--- config.mk ---
export PLATFORM = asap7
export DESIGN_NAME = edge_monitor
export DESIGN_NICKNAME = d
export VERILOG_FILES = /design/src/rtl/edge_monitor_pkg.sv /design/src/rtl/edge_stretch.sv /design/src/rtl/edge_monitor.sv
export SDC_FILE = /design/constraint.sdc
export NUM_CORES = 1
export LEC_CHECK = 0
export BUFFER_PORTS_ARGS = -buffer_cell BUFx3_ASAP7_75t_R
export CAP_MARGIN = 20
export CORE_ASPECT_RATIO = 0.7
export CORE_MARGIN = 1
export CORE_UTILIZATION = 50
export CORNER = TC
export DETAILED_ROUTE_END_ITERATION = 10
export PLACE_DENSITY_LB_ADDON = 0.25
export SETUP_SLACK_MARGIN = 5.0
export SYNTH_ARGS = -nofsm -noshare
export SYNTH_HDL_FRONTEND = slang
export SYNTH_SLANG_ARGS = --single-unit
--- constraint.sdc ---
# times in ps, capacitances in fF
create_clock -name clk -period 541 [get_ports clk]
set_clock_uncertainty 15 [all_clocks]
set_input_delay 0 -clock clk [delete_from_list [all_inputs] [get_ports clk]]
set_output_delay 0 -clock clk [all_outputs]
set_load 0.5 [all_outputs]
--- src/rtl/edge_monitor_pkg.sv ---
// edge_monitor_pkg: shared types and helpers for the edge_monitor block.
//   em_mode_e  - detection mode encoding (rise / fall / both / off)
//   em_state_e - priming FSM states
//   popcount   - number of set bits among the low 'width' bits of a vector
package edge_monitor_pkg;

  typedef enum logic [1:0] {EM_RISE, EM_FALL, EM_BOTH, EM_OFF} em_mode_e;

  typedef enum logic {EM_UNPRIMED, EM_PRIMED} em_state_e;

  // Widest supported bus and the count width needed to hold its popcount.
  localparam int unsigned EM_MAX_W = 32;
  localparam int unsigned EM_PC_W  = 6;

  // Counts set bits in v[width-1:0]; bits at or above 'width' are ignored.
  function automatic logic [EM_PC_W-1:0] popcount(input logic [EM_MAX_W-1:0] v,
                                                  input int unsigned        width);
    logic [EM_PC_W-1:0] n;
    n = '0;
    for (int unsigned i = 0; i < EM_MAX_W; i++) begin
      if ((i < width) && v[i]) n = n + EM_PC_W'(1);
    end
    return n;
  endfunction

endpackage

--- src/rtl/edge_stretch.sv ---
// edge_stretch: per-bit reloadable pulse stretcher.
//   i_clk   - clock (posedge)
//   i_rst_n - synchronous active-low reset; drops the pulse at once
//   i_det   - one-cycle detect strobe; (re)starts the pulse
//   o_pulse - registered pulse, high for STRETCH cycles after the last detect
module edge_stretch #(
  parameter int unsigned STRETCH = 3
) (
  input  logic i_clk,
  input  logic i_rst_n,
  input  logic i_det,
  output logic o_pulse
);

  // The detect cycle itself is the first high cycle, so the counter holds
  // the number of extra cycles still to come.
  localparam logic [3:0] RELOAD = 4'(STRETCH - 1);

  logic [3:0] r_cnt;
  logic       r_pulse;

  always_ff @(posedge i_clk) begin
    if (!i_rst_n) begin
      r_cnt   <= '0;
      r_pulse <= 1'b0;
    end else if (i_det) begin
      r_cnt   <= RELOAD;
      r_pulse <= 1'b1;
    end else if (r_cnt != 4'd0) begin
      r_cnt   <= r_cnt - 4'd1;
      r_pulse <= 1'b1;
    end else begin
      r_pulse <= 1'b0;
    end
  end

  assign o_pulse = r_pulse;

endmodule

--- src/rtl/edge_monitor.sv ---
// edge_monitor: multi-bit edge detector with sticky flags and event counter.
//   clk, rst_n  - clock (posedge) and synchronous active-low reset
//   din         - monitored bus (WIDTH bits)
//   mode        - 0 rise, 1 fall, 2 both, 3 off (applied to the current compare)
//   clr         - clears sticky flags and counter (a coincident edge survives)
//   edge_o      - per-bit edge pulse (stretched when EDGE_MONITOR_STRETCH_EN)
//   sticky_o    - per-bit flags, held until clr
//   any_edge_o  - OR of the detect vector
//   edge_cnt_o  - saturating count of detected bit-edges
// Build option: define EDGE_MONITOR_STRETCH_EN to hold each edge_o bit for
// STRETCH cycles (retriggerable); otherwise edge_o is a one-cycle pulse.
module edge_monitor
  import edge_monitor_pkg::*;
#(
  parameter int unsigned WIDTH   = 4,
  parameter int unsigned CNT_W   = 8,
  parameter int unsigned STRETCH = 3
) (
  input  logic             clk,
  input  logic             rst_n,
  input  logic [WIDTH-1:0] din,
  input  logic [1:0]       mode,
  input  logic             clr,
  output logic [WIDTH-1:0] edge_o,
  output logic [WIDTH-1:0] sticky_o,
  output logic             any_edge_o,
  output logic [CNT_W-1:0] edge_cnt_o
);

  localparam int unsigned CFG_OK = ((WIDTH >= 1) && (WIDTH <= EM_MAX_W) &&
                                    (STRETCH >= 1) && (STRETCH <= 15)) ? 1 : 0;

  // One spare bit above the wider of counter and popcount catches overflow.
  localparam int unsigned SUM_W = ((CNT_W > EM_PC_W) ? CNT_W : EM_PC_W) + 1;
  localparam logic [SUM_W-1:0] CNT_MAX = SUM_W'({CNT_W{1'b1}});

  if (CFG_OK == 0) begin : g_cfg_check
    $fatal(1, "edge_monitor: WIDTH must be 1..32 and STRETCH 1..15");
  end

  em_state_e          r_state;
  em_state_e          w_state_nxt;
  logic [WIDTH-1:0]   r_cur;
  logic [WIDTH-1:0]   w_det;
  logic [WIDTH-1:0]   r_sticky;
  logic               r_any;
  logic [CNT_W-1:0]   r_cnt;
  logic [EM_PC_W-1:0] w_pc;
  logic [SUM_W-1:0]   w_base;
  logic [SUM_W-1:0]   w_sum;
  logic [CNT_W-1:0]   w_cnt_nxt;

  // Priming FSM: state register.
  always_ff @(posedge clk) begin
    if (!rst_n) r_state <= EM_UNPRIMED;
    else        r_state <= w_state_nxt;
  end

  // Priming FSM: the first sample after reset only loads history.
  always_comb begin
    w_state_nxt = r_state;
    case (r_state)
      EM_UNPRIMED: w_state_nxt = EM_PRIMED;
      EM_PRIMED:   w_state_nxt = EM_PRIMED;
      default:     w_state_nxt = EM_UNPRIMED;
    endcase
  end

  // Previous sample of the bus.
  always_ff @(posedge clk) begin
    if (!rst_n) r_cur <= '0;
    else        r_cur <= din;
  end

  // Detect vector: current input against last sample, gated by mode.
  always_comb begin
    w_det = '0;
    if (r_state == EM_PRIMED) begin
      case (em_mode_e'(mode))
        EM_RISE: w_det = din & ~r_cur;
        EM_FALL: w_det = ~din & r_cur;
        EM_BOTH: w_det = din ^ r_cur;
        default: w_det = '0;
      endcase
    end
  end

  // Saturating counter next value; clr restarts from this cycle's edges.
  always_comb begin
    w_pc      = popcount(EM_MAX_W'(w_det), WIDTH);
    w_base    = clr ? '0 : SUM_W'(r_cnt);
    w_sum     = w_base + SUM_W'(w_pc);
    w_cnt_nxt = (w_sum > CNT_MAX) ? CNT_MAX[CNT_W-1:0] : w_sum[CNT_W-1:0];
  end

  // Unstretched status outputs.
  always_ff @(posedge clk) begin
    if (!rst_n) begin
      r_sticky <= '0;
      r_any    <= 1'b0;
      r_cnt    <= '0;
    end else begin
      r_sticky <= clr ? w_det : (r_sticky | w_det);
      r_any    <= |w_det;
      r_cnt    <= w_cnt_nxt;
    end
  end

  assign sticky_o   = r_sticky;
  assign any_edge_o = r_any;
  assign edge_cnt_o = r_cnt;

`ifdef EDGE_MONITOR_STRETCH_EN
  logic [WIDTH-1:0] w_edge_str;

  for (genvar g = 0; g < WIDTH; g++) begin : g_stretch
    edge_stretch #(
      .STRETCH (STRETCH)
    ) u_stretch (
      .i_clk   (clk),
      .i_rst_n (rst_n),
      .i_det   (w_det[g]),
      .o_pulse (w_edge_str[g])
    );
  end

  assign edge_o = w_edge_str;
`else
  logic [WIDTH-1:0] r_edge;

  // One-cycle edge pulse.
  always_ff @(posedge clk) begin
    if (!rst_n) r_edge <= '0;
    else        r_edge <= w_det;
  end

  assign edge_o = r_edge;
`endif

endmodule
==> results.cfg, run 1 <==
[place]
io_buffer_count = 25
hpwl_um = 243.9
place.gp.congestion = 0.4898
postPlaceCellArea_um2 = 21.86
dp_cells = 211

[critical_path]
worstPathArrival_ps = 540
path_buf_inv = 2
delay_of_the_slowest_cell_on_the_worst_path_ps = 63
crit_path_top_delay_cell = DFFHQNx1
timing.critical_path.from = r_cur[1]
setup.worst_path.class = reg2reg
critical_path.most_common_cell = OR3x1
worstReg2RegStart = r_cur[1]
cp_top_family = simple AND/OR/NAND/NOR gates
critical_path_cell_list = OR3x1, OA21x2, NOR2x2, FAx1, BUFx3, NOR2x1, AO32x1, OR3x1, FAx1, INVx1, OR5x1, AO21x1, NAND2x1, OR3x1, AND4x2
critical_path.endpoint_type = flip-flop
startpoint_type = flip-flop
required_ps = 564
worst-r2r-setup-slack_ps = 25
crit_path_max_fanout = 5

[finish]
finalInstanceArea_um2 = 24.07
final_cells = 240
multi_input_comb_area_um2 = 10.72
antennaDiodeCount = 0
layout.nets = 216
most-common-layout-cells = BUFx3, INVx1, DFFHQNx1
layout.area.seq_um2 = 6.415
final.fill_count = 188
layout-area-overhead-vs-synth_pct = 29.90
post_route_cells_drive_above_1_share = 0.5049
layout.cells.most_common = BUFx3

[clocking]
cts.sinks = 22
cts-buffers-inserted = 3
tritoncts = done
max-clock-path-buffers = 2
htree_levels = 1
clkSlewWorstSetupHoldPaths_ps = 38
post_cts_resized = 0
worst_skew_pair.late_latency_ps = 50
cts_root_buffer = BUFx2

[sta]
timing.final.crit_period_ps = 516.4
maxSlewViolCount = 0
hold_viol = 0
fin_hold_ws_ps = 1.915
final-setup-viol-count = 0
worst_pin_slew_ps = 82.05
timing.final.crit_share = 0.9545
grt_setup_unrepaired = false
slew_headroom = 0.7436
max_clock_freq_mhz = 1936

[synth]
post_synth.cell_area_avg_um2 = 0.1227
yosys.area_share.simple = 0.3202
synthesized_area_fraction_occupied_by_ao_oa_aoi_and_oai_cells = 0.1770
post_synthesis_cell_count = 151
synth_comb_area_leader = simple AND/OR/NAND/NOR gates
synth-seq-area-share = 0.3462
post_synth_fa_ha_maj_area_fraction = 0.03619
postSynthRegisterBits = 22
synth.yosys.warnings = 1
synth_xor_xnor_area_share = 0.03541
synthDistinctLibCells = 32
synth_area_um2 = 18.53
mappedNetlistNets = 162

[detailed_routing]
vias_per_cell = 5.871
firstDrtPassIters = 4
drt_first_iter_violations = 8
drt_wl_total_um = 331
post_drt_wl_per_cell_um = 1.379
detail_route.drc_violations = 0
routed-via-count = 1409
antenna_left = 0

[grt]
pin_count_of_the_biggest_net_entering_global_routing = 21
overflow = 0
grt_pass1_wl_um = 571
grt_pass1_vias = 1350
grt_util_all_layers = 0.06661

[die]
placementRows = 18
fp.dieW_um = 9.276
floorplan.initialDensity = 0.5269
die_h_um = 7.093
core_um2 = 35.17
dieArea_um2 = 65.79
io-pin-count = 26

[run_status]
status = finished, final reports clean

[pwr]
totalPowerFinal_mw = 0.09484
power_density_mw_per_mm2 = 3940
vdd_drop_max_v = 0.0009848
total_leakage_power_nw = 23.69

[worst_hold_path]
min-delay-path-class = in2reg
min-delay-start = din[2]

[job]
maxCapViolCount = 0
-- area by class of cell --
| cell class | instances | share of cell area |
|---|---|---|
| Tap cell | 36 | 0.04361 |
| Sequential cell | 22 | 0.2665 |
| Clock inverter | 1 | 0.003028 |
| Clock buffer | 3 | 0.009085 |
| Timing Repair Buffer | 55 | 0.1890 |
| Inverter | 24 | 0.04361 |
| Multi-Input combinational cell | 99 | 0.4452 |
-- synthesized netlist by cell type --
master | instances | area [um^2]
OA31x2 | 1 | 0.2187
INVx1 | 24 | 1.050
OA21x2 | 8 | 0.8165
MAJx2 | 2 | 0.2624
NAND2x1 | 6 | 0.5249
AND2x2 | 15 | 1.312
XNOR2x1 | 1 | 0.1750
XNOR2x2 | 3 | 0.4811
OA211x2 | 1 | 0.1166
OAI22x1 | 1 | 0.1458
AO21x1 | 9 | 0.7873
OR5x1 | 1 | 0.1166
OR3x1 | 12 | 1.050
NOR2x1 | 10 | 0.8748
OR4x1 | 6 | 0.6124
OAI21x1 | 1 | 0.1166
BUFx2 | 4 | 0.2916
OR2x2 | 7 | 0.6124
AND4x2 | 1 | 0.1166
AOI21x1 | 2 | 0.2333
BUFx3 | 1 | 0.08748
NAND3x1 | 2 | 0.3208
NOR3x1 | 1 | 0.1604
AO32x1 | 1 | 0.1166
AOI211x1 | 2 | 0.3499
OR5x2 | 1 | 0.1312
OA22x2 | 1 | 0.1458
DFFHQNx1 | 22 | 6.415
BUFx6f | 1 | 0.1458
FAx1 | 2 | 0.4082
AO31x2 | 1 | 0.2333
AND4x1 | 1 | 0.1021
-- layer usage --
metal | track usage | share of wire | up-vias | wire length, um
M4 | 0.03148 | 0.097 | 16 | 32
M5 | 0.01810 | 0.033 | 0 | 11
M2 | 0.1494 | 0.42 | 728 | 139
M6 | 0 | 0 | 0 | 0
M3 | 0.1265 | 0.45 | 66 | 148
M1 | - | - | 599 | -
M7 | 0 | 0 | - | 0
-- path summary, 6_finish.rpt --
path,to,cells after the start
worst max-delay path,edge_cnt_o[3],15
worst min-delay path,r_cur[2],5
worst max register to register,edge_cnt_o[3],15
worst min register to register,sticky_o[3],2
-- sequential cells by signal, indices dropped and copies added (netlist names) --
| name | flops |
|---|---|
| any_edge_o | 1 |
| edge_cnt_o | 8 |
| edge_o | 4 |
| r_cur | 4 |
| r_state | 1 |
| sticky_o | 4 |
-- worst register-to-register path, stage delays in order, from the launching register on --
cell      delay (ps)
DFFHQNx1          63
OR3x1             32
OA21x2            21
NOR2x2            16
FAx1              46
BUFx3             29
NOR2x1            15
AO32x1            39
OR3x1             39
FAx1              30
INVx1             17
OR5x1             43
AO21x1            27
NAND2x1           20
OR3x1             21
AND4x2            34
-- kinds of logic (layout without fill, tap and decap cells) --
family | after synthesis | after routing
AOI/OAI and AO/OA | 28 | 28
xor gates and xnor gates | 4 | 4
adders and majority gates | 4 | 4
buffers and inverters | 30 | 83
DFF | 22 | 22
and+or+nand+nor | 63 | 63
-- report_power, final --
part	switching [mW]	internal (mW)
Clock	0.0155	0.00655
Sequential	0.00157	0.0499
Combinational	0.00962	0.0116
-- metrics by stage --
stage,setup slack (ps),setup TNS [ps],utilization
2_1_floorplan,-6.704,-6.704,-
5_1_grt,5.485,0,0.6845
3_3_place_gp,-8.790,-8.812,0.6215
4_1_cts,19.04,0,0.6700
3_5_place_dp,-15.98,-33.89,0.6215
6_report,24.59,0,0.6845
-- what timing repair did --
action | in CTS | in global routing
pin swaps | 1 | 5
endpoints found under the hold margin | 22 | 1
endpoints found under the setup margin | 5 | 4
hold buffers | 17 | 1
setup buffers | 2 | 5
No activity file was read; power rests on OpenSTA's default activity.
==> run 2, diff against run 1 <==
Settings changed: BUFFER_PORTS_ARGS -buffer_cell BUFx3_ASAP7_75t_R to -buffer_cell BUFx2_ASAP7_75t_R.
==> run 2 against run 1 <==
- global-route usage grew 0.29 points
- critical path depth unchanged
- die area unchanged
- worst hold slack got worse by 0.64 ps
- final area is 2.5% lower
- final cell count down 1.7%
- sequential power about the same
- first-iteration DRC count is 75% higher
- maximum frequency decreased by 0.43%
- sequential cell count unchanged
- via count shrank 0.85%
- non-clock buffer count shrank 4
==> results.cfg, run 2 (synthesized netlist as in run 1, its figures left out) <==
[detailed_routing]
antenna_left = 0
routed-via-count = 1397
detail_route.drc_violations = 0
vias_per_cell = 5.919
post_drt_wl_per_cell_um = 1.436
drt_first_iter_violations = 14
firstDrtPassIters = 3
drt_wl_total_um = 339

[critical_path]
crit_path_max_fanout = 5
critical_path.most_common_cell = OR3x1
delay_of_the_slowest_cell_on_the_worst_path_ps = 63
setup.worst_path.class = reg2reg
worstPathArrival_ps = 540
critical_path.endpoint_type = flip-flop
startpoint_type = flip-flop
crit_path_top_delay_cell = DFFHQNx1
required_ps = 562
critical_path_cell_list = OR3x1, OA21x2, NOR2x2, FAx1, BUFx3, NOR2x1, AO32x1, OR3x1, FAx1, INVx1, OR5x1, AO21x2, NAND2x2, OR3x1, AND4x2

[pwr]
p_sw_frac = 0.2705
total_leakage_power_nw = 21.81
totalPowerFinal_mw = 0.09586
p_switching_mw = 0.02593
clock_power_share = 0.249
vdd_drop_max_v = 0.001392
seq_power_share = 0.538
internal_pwr_total_mw = 0.06990
fraction_of_power_consumed_by_combinational_cells = 0.214
power_density_mw_per_mm2 = 4084

[sta]
final_critical_path_setup_slack_ps = 22.36
hold_viol = 0
final-setup-viol-count = 0
grt_setup_unrepaired = false
maxSlewViolCount = 0
timing.final.crit_period_ps = 518.6
timing.final.crit_share = 0.9587
fin_tns_setup_ps = 0
slew_headroom = 0.7441
worst_pin_slew_ps = 81.87
max_clock_freq_mhz = 1928

[finish]
most-common-layout-cells = BUFx2, INVx1, DFFHQNx1
layout.cells.most_common = BUFx2
post_route_cells_drive_above_1_share = 0.5050
layout-area-overhead-vs-synth_pct = 26.67
final.fill_count = 192
layout.nets = 212
largest_register_ffs = 8
layout.core_utilization = 0.6675
antennaDiodeCount = 0

[place]
place.gp.congestion = 0.4822
hpwl_um = 251.5
post-place-ws_ps = -23.57
io_buffer_count = 25

[clocking]
htree_levels = 1
worst_skew_pair.late_latency_ps = 48
cts-buffers-inserted = 3
cts.sinks = 22
max-clock-path-buffers = 2
tritoncts = done
clkSlewWorstSetupHoldPaths_ps = 39
cts_root_buffer = BUFx2

[grt]
grt_pass1_wl_um = 590
overflow = 0
grt_pass1_vias = 1350
grt_util_all_layers = 0.06951
pin_count_of_the_biggest_net_entering_global_routing = 17

[die]
placementRows = 18
dieArea_um2 = 65.79
io-pin-count = 26
floorplan.initialDensity = 0.5269
fp.dieW_um = 9.276
core_um2 = 35.17
die_h_um = 7.093

[worst_hold_path]
min-delay-path-class = in2reg

[job]
maxCapViolCount = 0

[run_status]
status = finished, final reports clean
run 2: cell count changes in the layout (fill, tap and decap cells not counted):
| cell | delta |
|---|---|
| BUFx4f | +1 |
| NAND2x1 | -1 |
| AO21x1 | -1 |
| INVx3 | -1 |
| BUFx3 | -29 |
| AO21x2 | +1 |
| NAND2x2 | +1 |
| BUFx2 | +25 |
run 2: layout make-up:
cell class              instances  area [um^2]  area share
clock buffers                   4       0.3353     0.01429
multi-input cells              99        10.79      0.4596
well taps                      36        1.050     0.04472
flip-flops and latches         22        6.415      0.2733
repair buffers                 51        3.835      0.1634
inverters                      24        1.050     0.04472
run 2: worst paths after layout:
path / depth (start not counted) / startpoint / slack [ps] / end
max: 15 / r_cur[2] / 22 / edge_cnt_o[3]
min reg2reg: 2 / sticky_o[3] / 60 / sticky_o[3]
max reg2reg: 15 / r_cur[2] / 22 / edge_cnt_o[3]
min: 4 / clr / 1 / sticky_o[3]
run 2: power by group through the flow:
stage | sequential (mW) | clock (mW) | combinational [mW]
2_1_floorplan | 0.0532 | 0 | 0.0136
3_3_place_gp | 0.0536 | 0 | 0.0168
3_5_place_dp | 0.0537 | 0 | 0.0171
4_1_cts | 0.0515 | 0.0243 | 0.0199
5_1_grt | 0.0516 | 0.0257 | 0.0215
6_report | 0.0515 | 0.0239 | 0.0205
run 2: routing by layer:
| metal | track usage | wire length (um) |
|---|---|---|
| M7 | 0 | 0 |
| M6 | 0 | 0 |
| M5 | 0.01676 | 9 |
| M4 | 0.02963 | 32 |
| M3 | 0.1364 | 160 |
| M2 | 0.1560 | 137 |
run 2: critical path, delay by kind of cell (launching register included):
kind            cells  cell delay [ps]
fa+ha+maj           2               76
flops               1               63
simple gates        8              213
buf+inv             2               45
compound gates      3               91
run 2: stage by stage:
step           area (um^2)  std cells  hold WS (ps)
2_1_floorplan        18.82        151        -25.61
3_3_place_gp         21.49        211         12.21
3_5_place_dp         21.49        211         12.69
4_1_cts              23.31        235        0.7069
5_1_grt              23.47        236         1.321
6_report             23.47        236         1.274
run 2: repair_timing:
item                       4_1_cts  5_1_grt
cloned                           0        0
resized for setup                0        2
hold buffers                    18        0
setup endpoints to repair        6        4
pin swaps                        1        5
hold endpoints to repair        22        0
setup buffers                    2        1
==> run 3, diff against run 2 <==
Settings changed: SLEW_MARGIN set to 20.
Clock period 541 ps to 440 ps, I/O delays scaled along.
==> run 3 against run 2 <==
- the flow now finishes with violations (setup timing)
- final area up 4.7%
- die area stayed put
- core utilization grew 3.2 points
- clock power grew 15%
- sequential cell count did not move
- register-to-register slack worse by 87 ps
- combinational power up 39%
- via count is 4.9% higher
- maximum frequency grew 2.8%
- critical path depth unchanged
- critical endpoint unchanged
==> results.cfg, run 3 (synthesized netlist as in run 1, its figures left out) <==
[sta]
final_critical_path_setup_slack_ps = -64.43
slew_headroom = 0.8105
maxSlewViolCount = 0
worst_pin_slew_ps = 60.64
grt_setup_unrepaired = true
final-setup-viol-count = 7
timing.final.crit_share = 1.146
max_clock_freq_mhz = 1982
hold_viol = 0
timing.final.crit_period_ps = 504.4

[die]
floorplan.initialDensity = 0.5269
core_um2 = 35.17
die_h_um = 7.093
fp.dieW_um = 9.276
placementRows = 18
io-pin-count = 26
dieArea_um2 = 65.79

[pwr]
power_density_mw_per_mm2 = 4831
internal_pwr_total_mw = 0.08493
seq_power_share = 0.530
vdd_drop_max_v = 0.001237
p_switching_mw = 0.03381
fraction_of_power_consumed_by_combinational_cells = 0.239
p_sw_frac = 0.2847
clock_power_share = 0.231
total_leakage_power_nw = 23.83

[grt]
grt_util_m3 = 0.1290
overflow = 0
groute.layer.m2.usage = 0.1592
globalRoute.busiestLayer = M2
groute.layer.m4.usage = 0.02531
grt_pass1_wl_um = 597
grt_util_all_layers = 0.07000
grt_pass1_vias = 1428
pin_count_of_the_biggest_net_entering_global_routing = 17

[clocking]
cts.sinks = 22
cts-buffers-inserted = 3
max-clock-path-buffers = 2
clkSlewWorstSetupHoldPaths_ps = 40
tritoncts = done
htree_levels = 1
cts_root_buffer = BUFx2
worst_skew_pair.late_latency_ps = 50

[detailed_routing]
drt_first_iter_violations = 27
drt_wl_total_um = 345
post_drt_wl_per_cell_um = 1.391
firstDrtPassIters = 3
routed-via-count = 1466
vias_per_cell = 5.911
antenna_left = 0
detail_route.drc_violations = 0

[finish]
layout-area-overhead-vs-synth_pct = 32.65
final_cells = 248
post_route_cells_drive_above_1_share = 0.5330
layout.cells.most_common = BUFx2
multi_input_comb_area_um2 = 10.83
largest_register_ffs = 8
final.fill_count = 190
layout.nets = 224
layout.area.seq_um2 = 6.415
most-common-layout-cells = BUFx2, INVx1, DFFHQNx1
antennaDiodeCount = 0
finalInstanceArea_um2 = 24.58

[job]
maxCapViolCount = 0

[place]
dp_cells = 221
io_buffer_count = 25
hpwl_um = 247.2
postPlaceCellArea_um2 = 22.42
place.gp.congestion = 0.4979

[critical_path]
required_ps = 463
startpoint_type = flip-flop
critical_path.endpoint_type = flip-flop
worstPathArrival_ps = 528
setup.worst_path.class = reg2reg
crit_path_max_fanout = 4

[worst_hold_path]
min-delay-path-class = in2reg

[run_status]
status = finished with violations
violated_checks = setup timing
[run 3: cell types whose count changed in the layout (fill, tap and decap cells not counted)]
cell	before	now
AO21x1	8	9
AO21x2	1	0
BUFx3	8	19
BUFx4f	1	0
BUFx6f	0	1
INVx3	0	1
NOR2x1	7	6
NOR2x2	3	4
[run 3: final timing paths]
check / slack, ps / to / cells past startpoint / from
worst max-delay path: -64 / edge_cnt_o[3] / 15 / r_cur[1]
worst max register to register: -64 / edge_cnt_o[3] / 15 / r_cur[1]
worst min register to register: 62 / edge_cnt_o[7] / 2 / edge_cnt_o[7]
worst min-delay path: 3 / r_cur[0] / 5 / din[0]
[run 3: critical path, stage by stage (launching register included)]
cell	delay (ps)
DFFHQNx1	63
OR3x1	33
OA21x2	21
NOR2x2	14
FAx1	44
BUFx3	27
NOR2x2	12
AO32x1	34
OR3x1	35
FAx1	29
INVx1	17
OR5x1	43
AO21x1	28
NAND2x1	20
OR3x1	21
AND4x2	35
[run 3: power groups by stage]
stage / clock, mW / sequential (mW) / combinational [mW]
after floorplan: 0 / 0.0654 / 0.0167
final: 0.0275 / 0.0629 / 0.0284
after CTS: 0.0280 / 0.0629 / 0.0275
after global routing: 0.0294 / 0.0631 / 0.0297
after global placement: 0 / 0.0656 / 0.0235
after detailed placement: 0 / 0.0656 / 0.0237
[run 3: metal layers]
metal,share of wire,wire length [um]
M3,0.44,151
M2,0.40,139
M7,0,0
M6,0,0
M5,0.046,16
M4,0.10,36
[run 3: cell type report]
class                   count  share of cell area
clock buffers               3            0.008897
clock inverters             1            0.002966
inverters                  24             0.04270
well taps                  36             0.04270
flip-flops and latches     22              0.2610
multi-input cells          99              0.4407
repair buffers             63              0.2011
[run 3: per-stage QoR]
stage	TNS, ps	power, mW	hold slack (ps)	setup slack [ps]	util
after floorplan	-545.4	0.08215	-25.61	-107.5	-
after global placement	-280.0	0.08903	12.25	-53.86	0.6376
after detailed placement	-343.4	0.08924	12.44	-63.57	0.6376
after CTS	-321.5	0.1184	0.5324	-59.55	0.6924
after global routing	-467.2	0.1222	1.246	-80.47	0.6990
final	-357.5	0.1188	2.526	-64.43	0.6990
[run 3: repair_timing]
action	CTS	global route
endpoints found under the hold margin	22	0
setup buffers	3	2
endpoints found under the setup margin	7	7
pin swaps	8	4
hold buffers	18	0
resized for setup	1	1
